File: src/rtl/mu0_seq_alu.sv
// mu0_seq_alu: registered MU0 ALU with Start/Busy/Done handshake.
// Single-cycle ops finish one clock after Start. Multiply (M=111) runs as
// WIDTH shift-add iterations followed by a one-cycle DONE state.
module mu0_seq_alu #(
   parameter int WIDTH = 16
) (
   input  logic             i_clk,
   input  logic             i_reset,
   input  logic             i_start,
   input  logic [2:0]       i_m,
   input  logic [WIDTH-1:0] i_x,
   input  logic [WIDTH-1:0] i_y,
   output logic             o_busy,
   output logic             o_done,
   output logic [WIDTH-1:0] o_q,
   output logic             o_z,
   output logic             o_n,
   output logic             o_c
);

   localparam int CW = $clog2(WIDTH + 1);

   typedef enum logic [1:0] {S_IDLE, S_MUL, S_DONE} state_t;

   state_t             r_state, w_next;
   logic [2*WIDTH-1:0] r_mcand, r_acc;
   logic [WIDTH-1:0]   r_mplier;
   logic [CW-1:0]      r_cnt;
   logic [WIDTH-1:0]   r_q;
   logic               r_z, r_n, r_c, r_done;

   logic               w_busy, w_accept_op, w_accept_mul, w_last;
   logic [WIDTH:0]     w_sum;
   logic [WIDTH-1:0]   w_res;
   logic               w_cout;

   // State register; reset aborts any multiply in flight.
   always_ff @(posedge i_clk) begin
      if (i_reset) r_state <= S_IDLE;
      else         r_state <= w_next;
   end

   // Next state: only IDLE accepts Start, DONE always returns to IDLE.
   always_comb begin
      w_next = r_state;
      case (r_state)
         S_IDLE:  if (w_accept_mul) w_next = S_MUL;
         S_MUL:   if (w_last)       w_next = S_DONE;
         S_DONE:                    w_next = S_IDLE;
         default:                   w_next = S_IDLE;
      endcase
   end

   // State-decoded controls; Start is ignored outside IDLE.
   always_comb begin
      w_busy       = (r_state == S_MUL);
      w_accept_op  = (r_state == S_IDLE) && i_start && (i_m != 3'b111);
      w_accept_mul = (r_state == S_IDLE) && i_start && (i_m == 3'b111);
      w_last       = (r_state == S_MUL) && (r_cnt == CW'(WIDTH - 1));
   end

   // Single-cycle result and carry; subtract is X + ~Y + 1 so C=1 means no borrow.
   always_comb begin
      w_sum  = '0;
      w_res  = '0;
      w_cout = 1'b0;
      case (i_m)
         3'b000: w_res = i_y;
         3'b001: begin
            w_sum  = {1'b0, i_x} + {1'b0, i_y};
            w_res  = w_sum[WIDTH-1:0];
            w_cout = w_sum[WIDTH];
         end
         3'b010: begin
            w_sum  = {1'b0, i_x} + {{WIDTH{1'b0}}, 1'b1};
            w_res  = w_sum[WIDTH-1:0];
            w_cout = w_sum[WIDTH];
         end
         3'b011: begin
            w_sum  = {1'b0, i_x} + {1'b0, ~i_y} + {{WIDTH{1'b0}}, 1'b1};
            w_res  = w_sum[WIDTH-1:0];
            w_cout = w_sum[WIDTH];
         end
         3'b100: w_res = i_x & i_y;
         3'b101: w_res = i_x | i_y;
         3'b110: w_res = i_x ^ i_y;
         default: w_res = '0;
      endcase
   end

   // Shift-add multiplier: operands latched once at Start, then one bit per clock.
   always_ff @(posedge i_clk) begin
      if (i_reset) begin
         r_mcand  <= '0;
         r_mplier <= '0;
         r_acc    <= '0;
         r_cnt    <= '0;
      end else if (w_accept_mul) begin
         r_mcand  <= {{WIDTH{1'b0}}, i_x};
         r_mplier <= i_y;
         r_acc    <= '0;
         r_cnt    <= '0;
      end else if (w_busy) begin
         if (r_mplier[0]) r_acc <= r_acc + r_mcand;
         r_mcand  <= r_mcand << 1;
         r_mplier <= r_mplier >> 1;
         r_cnt    <= r_cnt + 1'b1;
      end
   end

   // Result/flag registers; Done pulses exactly when Q and flags change.
   always_ff @(posedge i_clk) begin
      if (i_reset) begin
         r_q    <= '0;
         r_z    <= 1'b1;
         r_n    <= 1'b0;
         r_c    <= 1'b0;
         r_done <= 1'b0;
      end else begin
         r_done <= 1'b0;
         if (w_accept_op) begin
            r_q    <= w_res;
            r_z    <= (w_res == '0);
            r_n    <= w_res[WIDTH-1];
            r_c    <= w_cout;
            r_done <= 1'b1;
         end else if (r_state == S_DONE) begin
            r_q    <= r_acc[WIDTH-1:0];
            r_z    <= (r_acc[WIDTH-1:0] == '0);
            r_n    <= r_acc[WIDTH-1];
            r_c    <= |r_acc[2*WIDTH-1:WIDTH];
            r_done <= 1'b1;
         end
      end
   end

   assign o_busy = w_busy;
   assign o_done = r_done;
   assign o_q    = r_q;
   assign o_z    = r_z;
   assign o_n    = r_n;
   assign o_c    = r_c;

endmodule

File: config.mk
export PLATFORM = ihp-sg13g2
export DESIGN_NAME = mu0_seq_alu
export DESIGN_NICKNAME = d
export VERILOG_FILES = /design/src/rtl/mu0_seq_alu.sv
export SDC_FILE = /design/constraint.sdc
export NUM_CORES = 1
export LEC_CHECK = 0
export BUFFER_PORTS_ARGS = -buffer_cell sg13g2_buf_4
export CORE_AREA = 18 18 161 234
export DETAILED_ROUTE_END_ITERATION = 8
export DIE_AREA = 0 0 179 252
export PLACE_DENSITY = 0.73
export SLEW_MARGIN = 20
export SYNTH_ARGS = -nofsm -noshare
export SYNTH_HDL_FRONTEND = slang
export SYNTH_SLANG_ARGS = --single-unit
File: constraint.sdc
create_clock -name i_clk -period 5.7 [get_ports i_clk]
set_input_delay 0.855 -clock i_clk [delete_from_list [all_inputs] [get_ports i_clk]]
set_output_delay 0.855 -clock i_clk [all_outputs]
set_load 0.02 [all_outputs]
; ---- Word level (Yosys, flattened, before mapping)
; Cells that the tools add are included.
[totals]
elab_cells = 67
ff_bits = 107
out_inout_bits = 21
in_bits = 38
[op_classes]
bitwise = 4
muxes = 19
n_eq_ne = 13
n_reduce_logical = 14
n_addsub = 6
[ops]
columns = cell, n
row1 = 16-bit one-hot mux with 7 select lines, 1
row2 = 16-bit two-way mux, 6
row3 = 16-bit by 16-bit adder with 17-bit output, 2
row4 = 32-bit adder, 1
row5 = 16-bit zero test, 2
row6 = 16-bit by 1-bit adder with 17-bit output (second input constant), 1
row7 = 17-bit by 1-bit adder with 17-bit output (second input constant), 1
row8 = 16-bit bitwise AND, 1
row9 = 16-bit inverter, 1
row10 = 16-bit bitwise OR, 1
row11 = 16-bit OR reduction, 1
row12 = 16-bit bitwise XOR, 1
row13 = 3-bit == test (second input constant), 4
row14 = 1-bit two-way mux, 8
row15 = 3-bit by 2-bit == test with 1-bit output (second input constant), 2
row16 = 5-bit by 1-bit adder with 5-bit output (second input constant), 1
row17 = 5-bit by 4-bit == test with 1-bit output (second input constant), 1
row18 = 1-bit logical AND, 4
row19 = 2-bit two-way mux, 2
row20 = 2-bit one-hot mux with 2 select lines, 1
row21 = 2-bit AND reduction, 2
row22 = 2-bit nonzero test, 2
row23 = 3-bit by 1-bit == test with 1-bit output (second input constant), 1
row24 = 3-bit zero test, 1
row25 = other kinds (8), 8

; ---- Logic depth before layout (Yosys ltp)
; Gate-level depths: netlist of run 1.
[logic_depth]
ltp_word = 6
mapped_depth = 16

; ---- Worst setup path before layout of run 1
; Ideal clock, no wire load.
[synth_path]
kind = input-to-reg
startpoint = input port i_y[5]
endpoint = register r_z (netlist: o_z)
slack_ns = 3.026
arrival_time_ns = 2.547
path_stages = 16
required_time_ns = 5.573
cell_sequence = buf_2 -> and2_1 -> buf_1 -> a21o_1 -> a221oi_1 -> o21ai_1 -> a22oi_1 -> a221oi_1 -> o21ai_1 -> o21ai_1 -> buf_1 -> xor2_1 -> a22oi_1 -> o21ai_1 -> or4_1 -> o21ai_1
[synth_via]
elab_chain_len = 6
elab_cells_between_ends = 10
cone_classes = add/sub: 3 / mux: 2 / bitwise: 4 / reduce/logical: 1
[synth_lines]
columns = element, line_no
row1 = from (decl), 12  ; input logic [WIDTH-1:0] i_y,
row2 = 16-bit inverter, 80  ; w_sum = {1'b0, i_x} + {1'b0, ~i_y} + {{WIDTH{1'b0}}, 1'b1};
row3 = 16-bit by 16-bit adder with 17-bit output, 80
row4 = 17-bit by 1-bit adder with 17-bit output, 80
row5 = 16-bit one-hot mux with 7 select lines *, 67  ; case (i_m)
row6 = 16-bit zero test *, 123  ; r_z <= (w_res == '0);
row7 = 1-bit two-way mux *, 121  ; if (w_accept_op) begin
row8 = to (signal assigned), 123
row9 = to (signal assigned), 129  ; r_z <= (r_acc[WIDTH-1:0] == '0);
row10 = to (decl), 30  ; logic r_z, r_n, r_c, r_done;
; Mark *: on every way between the ends. The rest lies on a longest branch, timed or not.
; A chain may end at the register's enable or synchronous reset.

; ---- Worst setup path in the final report of run 1
[layout_path]
startpoint = input port i_x[2]
endpoint = register r_z (netlist: o_z)
[layout_via]
elab_chain_len = 5
elab_cells_between_ends = 10
cone_classes = add/sub: 4 / mux: 2 / bitwise: 3 / reduce/logical: 1
[layout_lines]
columns = element, line_no
row1 = from (decl), 11  ; input logic [WIDTH-1:0] i_x,
row2 = 16-bit by 16-bit adder with 17-bit output, 80
row3 = 17-bit by 1-bit adder with 17-bit output, 80
row4 = 16-bit one-hot mux with 7 select lines *, 67
row5 = 16-bit zero test *, 123
row6 = 1-bit two-way mux *, 121
; Marks and branches as above.

==> impl_results.md, run 1 <==
- Status: complete, but fails checks
- Failing checks: max-fanout violations
- Max-fanout violation count: 1
- Dpl cell area: 17500 um^2
- Sequential element share of the synthesized area: 0.316
- Number of global-route vias before repair: 8446
- Pin count of the biggest net entering global routing: 17
- Initial DRC Count: 838
- Worst Setup Slack, final: 2710 ps
- Synth top area share: 0.316
- Rows: 56
- Post-Syn Instances: 1294
- DRC: 0
- Final #Nets: 1473
- PwrDens: 105 nW/um^2
- WL final: 35.3 mm
- Startpoint types: input pin
- Worst skew pair latency: 300 ps
- Clock Tree Buf Depth: 2
- Slew Viols, Final: 0
- Achievable Freq: 335 MHz
- MaxCap Viol Count: 0
- Core area: 30200 um^2
- N_taps: 0
- Via density per instance: 6.37
- WL Metal3: 12.7 mm
- Critical path endpoint category: flop
- Slew HR: 0.782
- Largest fanout on the critical path: 8
- Crit Path Category: in -> reg
- Leak Pwr: 812 nW
- Post-detail-place hpwl: 28.3 mm
- Post-CTS Setup Repair Bufs: 0
- Final Cycle Share: 0.524
- Grt total ovfl: 0
- Dominant cell type by area after synthesis: dfrbpq_1
- Setup TNS: 0 ps
- GRT Overall Usage: 0.106
- DP Worst Slack: 2430 ps
- Final number of hold-violating endpoints: 0
- Final min period: 2990 ps
- Warnings from Yosys: 1
- CTS Buf Count: 17
- Routability congestion estimate from global placement: 0.498
- Final Instance Area: 18300 um^2
- Pre-antenna DRT Iters: 4
- Hold Buf Count CTS: 0
- Ports: 59
- Die Wd: 179 um
- Hold Path Class: reg -> reg
- Syn Std Cell Area: 16400 um^2
- Final setup violation count: 0
- Worst-Margin Slew: 547 ps
- H-tree levels: 4
- Synth unique cells: 36
- Share of layout cells above drive strength 1: 0.0563
- Worst EP arrival: 3160 ps
- Initial antenna violation count: 0
- Reg2reg setup slack: 2940 ps
- Reg clk slew, reported paths: 30 ps
- Resized cells post-CTS: 0
- Syn_area_per_cell: 12.7 um^2
- First-pass GRT wire length: 56.0 mm
- Port Buf Inserts: 58
- Initial core utilization: 0.544
- P&R area growth vs syn: 11.6%
- Root Driver: buf_8
- Peak supply drop: 2420 uV
- CP required: 5870 ps
- Antenna Cells: 0
- Metal2 WL: 19.7 mm
- Number of clock sinks: 106
- Unrepaired setup endpoints after global routing: no
- Layout Skew: 6.95 ps
- Die area: 45100 um^2
- Post-synthesis register bit count: 106
- CTS tree: built
- DR WL/cell: 24.5 um
- Vias: 9165
- Pwr Total: 1.93 mW
- Top cells by area, synth: dfrbpq_1 (32%), nor2_1 (7.6%), a21oi_1 (7.4%)
- Die H: 252 um
- Final ANT Viol Nets: 0
- Metal4 WL post-DR: 2.81 mm
- Finished Core Util: 0.607
## state kept, by name (all words and copies together) (netlist names)
name / flops
r_acc: 32
r_mcand: 32
o_q: 16
r_mplier: 16
r_cnt: 5
r_state: 2
o_c: 1
o_done: 1
o_z: 1
## worst max-delay path, cell delays in order
cell and delay (ps):
buf_4 70, buf_1 160, nand3_1 210, nor2_2 160
nand4_1 290, nor2_2 160, nand4_1 260, o21ai_1 160
nand3b_1 120, a22oi_1 110, o21ai_1 70, a221oi_1 160
nand4_1 120, or4_1 180, o21ai_1 70
## cells in the mapped netlist
master	count
nor2_1	172
nand2_1	167
a21oi_1	134
buf_1	117
dfrbpq_1	106
o21ai_1	96
xnor2_1	63
inv_1	43
xor2_1	41
a221oi_1	39
a22oi_1	38
nand3_1	33
nand2b_1	29
nor3_1	28
nor4_1	23
and2_1	22
a21o_1	20
or2_1	20
nor2b_1	18
mux2_1	17
nand4_1	14
buf_2	10
nand3b_1	8
and3_1	7
buf_4	6
and4_1	5
or3_1	4
buf_16	3
or4_1	3
nor2_2	2
buf_8	1
nand2_2	1
or2_2	1
or3_2	1
or4_2	1
tiehi	1
## worst paths after layout
kind,startpoint,endpoint,cells past startpoint
setup / recovery,i_x[2],o_z,15
hold / removal,r_mplier[4],r_mplier[4],2
hold reg to reg,r_mplier[4],r_mplier[4],2
setup reg to reg,r_acc[0],r_acc[26],13
## cells in the final DEF, fill, tap and decap left out, types with 4 or more instances in the layout
cell and n:
nand4_1 14, nand3_1 33, or3_1 4, nor3_1 28
nand2_1 167, inv_1 49, mux2_1 17, xor2_1 41
nor4_1 23, tiehi 106, xnor2_1 63, o21ai_1 96
dfrbpq_1 106, buf_4 58, and4_1 5, nand3b_1 8
nor2b_1 18, a21oi_1 134, and3_1 7, or2_1 20
nor2_1 172, a22oi_1 38, buf_1 96, a21o_1 20
a221oi_1 39, nand2b_1 29, and2_1 22, buf_16 16
## cells by family (layout without fill, tap and decap cells)
logic type | count (synthesis) | in the layout | share of synthesized area
xor gates and xnor gates | 104 | 104 | 0.0920
buffers and inverters | 180 | 220 | 0.0866
muxes | 17 | 17 | 0.0188
AOI/OAI and AO/OA | 327 | 327 | 0.202
other | 1 | 106 | 0.000442
and+or+nand+nor | 559 | 559 | 0.284
DFF | 106 | 106 | 0.316
## metal layers
metal   GRT usage  share of wire
Metal2      0.296           0.56
Metal3      0.134           0.36
Metal4    0.00777          0.080
Metal5          0       0.000028
## area by class of cell
cell class              instances  area, um^2
flip-flops and latches        106        5190
multi-input cells            1007        9790
repair buffers                154        1540
inverters                      43         234
tie cells                     106         769
fillers                      1696       11900
clock inverters                 6        32.7
clock buffers                  17         749
## metrics by stage
step / cells / hold slack (ps)
floorplan: 1399 / 278
global placement: 1416 / 288
detailed placement: 1416 / 291
CTS: 1439 / 300
global route: 1439 / 308
finish: 1439 / 299
## where the power goes
group	switching [mW]	internal, mW	total (mW)
Combinational	0.153	0.0957	0.249
Clock	0.216	0.423	0.640
Sequential	0.00942	1.03	1.04
No activity file was read; power rests on OpenSTA's default activity.
==> inputs of run 2 (changes only) <==
--- a/config.mk
+++ b/config.mk
@@ -9,7 +9,7 @@
 export CORE_AREA = 18 18 161 234
 export DETAILED_ROUTE_END_ITERATION = 8
 export DIE_AREA = 0 0 179 252
-export PLACE_DENSITY = 0.73
+export PLACE_DENSITY = 0.76
 export SLEW_MARGIN = 20
 export SYNTH_ARGS = -nofsm -noshare
 export SYNTH_HDL_FRONTEND = slang
==> constraint.sdc (replaced) <==
create_clock -name i_clk -period 2.6 [get_ports i_clk]
set_input_delay 0.39 -clock i_clk [delete_from_list [all_inputs] [get_ports i_clk]]
set_output_delay 0.39 -clock i_clk [all_outputs]
set_load 0.02 [all_outputs]
==> impl_results.md, run 2 (synthesized netlist as in run 1, its figures left out) <==
- Worst EP arrival: 2520 ps
- Grt peak-use layer: Metal2
- PwrDens: 228 nW/um^2
- Number of global-route vias before repair: 8452
- Die Wd: 179 um
- Metal2 WL: 19.6 mm
- Final number of hold-violating endpoints: 0
- Worst skew pair latency: 300 ps
- Initial DRC Count: 726
- MaxCap Viol Count: 0
- GR Util Metal3: 0.135
- GRT Metal2 Usage: 0.299
- Largest fanout on the critical path: 5
- Initial core utilization: 0.544
- Antenna Cells: 0
- Port Buf Inserts: 58
- N_taps: 0
- Multi-input logic area: 9790 um^2
- WL final: 35.1 mm
- Peak supply drop: 8780 uV
- Grt total ovfl: 0
- Startpoint types: flop
- Dpl cell area: 17700 um^2
- FILL cells: 1677
- Crit Path Category: reg -> reg
- Clock Tree Buf Depth: 2
- Status: complete, but fails checks
- CTS Buf Count: 17
- Leak Pwr: 807 nW
- Die area: 45100 um^2
- Final ANT Viol Nets: 0
- Max-fanout violation count: 1
- Share of layout cells above drive strength 1: 0.0587
- Vias: 9273
- Final setup violation count: 0
- Post-CTS Setup Repair Bufs: 0
- Pwr Total: 4.22 mW
- Root Driver: buf_8
- First-pass GRT wire length: 56.1 mm
- FF/Latch Area: 5190 um^2
- Critical path endpoint category: flop
- Metal4 usage: 0.00412
- Resized cells post-CTS: 0
- GRT Overall Usage: 0.106
- Finished Core Util: 0.614
- Hold Buf Count CTS: 0
- Worst Hold Path Cells: 2
- DRC: 0
- Slew Viols, Final: 0
- H-tree levels: 4
- Via density per instance: 6.33
- Layout Skew: 4.56 ps
- Final min period: 2350 ps
- DR WL/cell: 23.9 um
- Initial antenna violation count: 0
- Pin count of the biggest net entering global routing: 17
- Worst-Margin Slew: 387 ps
- P&R area growth vs syn: 12.8%
- CP required: 2770 ps
- Cells on worst reg2reg path: 14
- Ports: 59
- Failing checks: max-fanout violations
- Slew HR: 0.846
- Final Instance Area: 18500 um^2
- Final Cycle Share: 0.903
- Core area: 30200 um^2
- Number of clock sinks: 106
- Most common cell after layout, fill and taps aside: nor2_1
- Final #Nets: 1500
- Most frequent cells in the layout: nor2_1 (172), nand2_1 (167), a21oi_1 (134)
- Rows: 56
- Die H: 252 um
- Achievable Freq: 426 MHz
- Hold Path Class: in -> reg
- Pre-antenna DRT Iters: 5
- Routability congestion estimate from global placement: 0.494
- Metal4 WL post-DR: 2.74 mm
- WL Metal3: 12.8 mm
- Top Registers: r_acc x32, r_mcand x32
- Post-detail-place hpwl: 28.3 mm
- Reg clk slew, reported paths: 30 ps
- CTS tree: built
run 2: cell types whose count changed in the layout (fill, tap and decap cells not counted):
cell	change
buf_1	+22
buf_4	+1
buf_2	+4
run 2: stage by stage:
step / worst slack, ps / setup TNS [ps] / hold WS [ps] / cells
after CTS: 203 / 0 / 234 / 1465
after global placement: 80.5 / 0 / 287 / 1442
after global routing: -3.42 / -3.42 / 245 / 1466
after detailed placement: 34.4 / 0 / 296 / 1442
final: 251 / 0 / 252 / 1466
after floorplan: 391 / 0 / 278 / 1399
run 2: power by group:
group / switching (mW) / internal (mW)
Clock: 0.472 / 0.928
Combinational: 0.334 / 0.218
Sequential: 0.0199 / 2.25
run 2: area by class of cell:
cell class,instances,area share
sequential,106,0.280
clock inverter,6,0.00176
inverter,43,0.0126
multi-input combinational,1007,0.529
timing repair buffer,181,0.0944
tie,106,0.0415
clock buffer,17,0.0405
run 2: path summary, 6_finish.rpt:
check,start,end,slack [ps]
worst max register to register,r_acc[1],r_acc[26],250
worst min-delay path,i_reset,r_mcand[0],250
worst min register to register,r_mplier[3],r_mplier[3],300
worst max-delay path,r_acc[1],r_acc[26],250
run 2: metal layers:
| layer | vias to the layer above | part of all wire |
|---|---|---|
| Metal3 | 406 | 0.36 |
| Metal1 | 4720 | - |
| Metal4 | 0 | 0.078 |
| Metal2 | 4147 | 0.56 |
| Metal5 | - | 0 |
run 2: worst max-delay path, cell delays in order, from the launching register on:
cell      delay, ps
dfrbpq_1        240
a22oi_1         110
o21ai_1         180
nand3_1         200
a221oi_1        240
nand3_1         120
buf_4           110
nand2_2          50
nand3_1         130
a221oi_1        220
nor3_1          100
o21ai_1         170
xnor2_1         120
or3_1           140
a21oi_1          70
==> inputs of run 3 (changes only) <==
--- a/config.mk
+++ b/config.mk
@@ -9,7 +9,7 @@
 export CORE_AREA = 18 18 161 234
 export DETAILED_ROUTE_END_ITERATION = 8
 export DIE_AREA = 0 0 179 252
-export PLACE_DENSITY = 0.76
+export PLACE_DENSITY = 0.86
 export SLEW_MARGIN = 20
 export SYNTH_ARGS = -nofsm -noshare
 export SYNTH_HDL_FRONTEND = slang
==> impl_results.md, run 3 (synthesized netlist as in run 1, its figures left out) <==
- Slew HR: 0.853
- Final setup violation count: 0
- Final Cycle Share: 0.907
- Initial DRC Count: 833
- Slew Viols, Final: 0
- Top Family by Delay on Critical Path: compound AO/OA/AOI/OAI gates
- Worst reg2reg path startpoint: r_mcand[0]
- Final min period: 2360 ps
- Resized cells post-CTS: 0
- Port Buf Inserts: 58
- Critical path endpoint category: flop
- Reg clk slew, reported paths: 30 ps
- P&R area growth vs syn: 12.5%
- Most common cell after layout, fill and taps aside: nor2_1
- DR WL/cell: 24.1 um
- Crit Path Category: reg -> reg
- Max-fanout violation count: 1
- Largest fanout on the critical path: 5
- Antenna Cells: 0
- Top Registers: r_acc x32, r_mcand x32
- Die H: 252 um
- Number of clock sinks: 106
- Die area: 45100 um^2
- WL final: 35.1 mm
- Hold Path Class: in -> reg
- N_taps: 0
- Initial core utilization: 0.544
- Net Switching: 830 uW
- Min-Delay Endpoint: r_state[0]
- Setup TNS: 0 ps
- Pint: 3.39 mW
- Routability congestion estimate from global placement: 0.484
- Die Wd: 179 um
- Rows: 56
- Post-detail-place hpwl: 28.0 mm
- Switching Fraction: 0.197
- Failing checks: max-fanout violations
- Reg2reg end: r_acc[26]
- Seq pwr share: 0.538
- Worst-Margin Slew: 369 ps
- MaxCap Viol Count: 0
- Layout Skew: 4.00 ps
- Unrepaired setup endpoints after global routing: no
- CP max stage delay: 220 ps
- Crit path buffers/inverters: 3
- Share of layout cells above drive strength 1: 0.0582
- Status: complete, but fails checks
- PwrDens: 229 nW/um^2
- Hold Path Origin: i_reset
- CTS tree: built
- Worst Setup Slack, final: 241 ps
- CTS Buf Count: 17
- Core area: 30200 um^2
- Critical path cell sequence: a22oi_1, o21ai_1, nand3_1, a221oi_1, buf_2, nand3_1, buf_2, buf_1, a21oi_1, nor3_1, a221oi_1, nor3_1, o21ai_1, xnor2_1, or3_1, a21oi_1
- Reg2reg setup slack: 240 ps
- Final number of hold-violating endpoints: 0
- Root Driver: buf_8
- Leak Pwr: 817 nW
- Most frequent cells in the layout: nor2_1 (172), nand2_1 (167), a21oi_1 (134)
- Hold Buf Count CTS: 0
- Pin count of the biggest net entering global routing: 17
- Vias: 9513
- CP required: 2770 ps
- DRC: 0
- Peak supply drop: 13500 uV
- Metal4 WL post-DR: 3.57 mm
- Worst EP arrival: 2530 ps
- Multi-input logic area: 9790 um^2
- FILL cells: 1651
- Crit-path slowest cell: dfrbpq_1
- Clock power share: 0.333
- Via density per instance: 6.52
- Final ANT Viol Nets: 0
- Final #Nets: 1494
- Grt total ovfl: 0
- Worst skew pair latency: 300 ps
- GRT Overall Usage: 0.105
- Cells on worst reg2reg path: 16
- Startpoint types: flop
- Ports: 59
- H-tree levels: 4
- Combinational fraction of design power: 0.130
- Initial antenna violation count: 0
- Number of global-route vias before repair: 8776
- WL Metal3: 13.1 mm
- First-pass GRT wire length: 56.0 mm
- FF/Latch Area: 5190 um^2
- DP Worst Slack: 7.76 ps
- Achievable Freq: 424 MHz
- Clock Tree Buf Depth: 2
- Metal2 WL: 18.5 mm
- Pre-antenna DRT Iters: 5
- Worst Hold Path Cells: 2
[run 3: area by class of cell]
cell class	count	area share
inverters	43	0.0127
multi-input cells	1007	0.530
clock inverters	6	0.00177
clock buffers	17	0.0406
repair buffers	175	0.0919
flip-flops and latches	106	0.281
tie cells	106	0.0417
[run 3: worst max path at each step]
stage / startpoint / endpoint / cells past startpoint
final: r_mcand[0] / r_acc[26] / 16
after global routing: r_acc[1] / r_acc[26] / 15
after CTS: r_acc[1] / r_acc[26] / 13
after detailed placement: i_x[1] / o_z / 14
after global placement: i_x[1] / o_z / 14
after floorplan: i_y[5] / o_z / 16
[run 3: what timing repair did]
action                     CTS  global route
hold endpoints to repair     0             0
setup endpoints to repair    0             3
setup buffers                0             4
[run 3: metrics by stage]
| stage | area (um^2) | util | power (mW) | hold slack, ps | cells |
|---|---|---|---|---|---|
| after floorplan | 17200 | - | 2.67 | 278 | 1399 |
| after global routing | 18500 | 0.612 | 4.35 | 232 | 1460 |
| after CTS | 18400 | 0.611 | 4.23 | 233 | 1456 |
| after detailed placement | 17700 | 0.585 | 2.83 | 294 | 1433 |
| final | 18500 | 0.612 | 4.23 | 251 | 1460 |
| after global placement | 17700 | 0.585 | 2.82 | 289 | 1433 |
[run 3: routing by layer]
layer	vias to the layer above	global-route usage	part of all wire
Metal5	-	0	0.00017
Metal3	513	0.138	0.37
Metal2	4299	0.284	0.53
Metal1	4697	-	-
Metal4	4	0.0117	0.10
[run 3: worst register-to-register path, stage by stage (launching register included)]
cell      delay, ps
dfrbpq_1        220
a22oi_1         110
o21ai_1         160
nand3_1         170
a221oi_1        170
buf_2           130
nand3_1          80
buf_2           110
buf_1            90
a21oi_1         110
nor3_1          100
a221oi_1        190
nor3_1          110
o21ai_1         170
xnor2_1         110
or3_1           140
a21oi_1          70
[run 3: power groups by stage]
| stage | combinational, mW | sequential [mW] | clock, mW |
|---|---|---|---|
| floorplan | 0.374 | 2.29 | 0 |
| global placement | 0.526 | 2.29 | 0 |
| detailed placement | 0.536 | 2.29 | 0 |
| CTS | 0.539 | 2.27 | 1.42 |
| global route | 0.605 | 2.27 | 1.47 |
| finish | 0.548 | 2.27 | 1.40 |
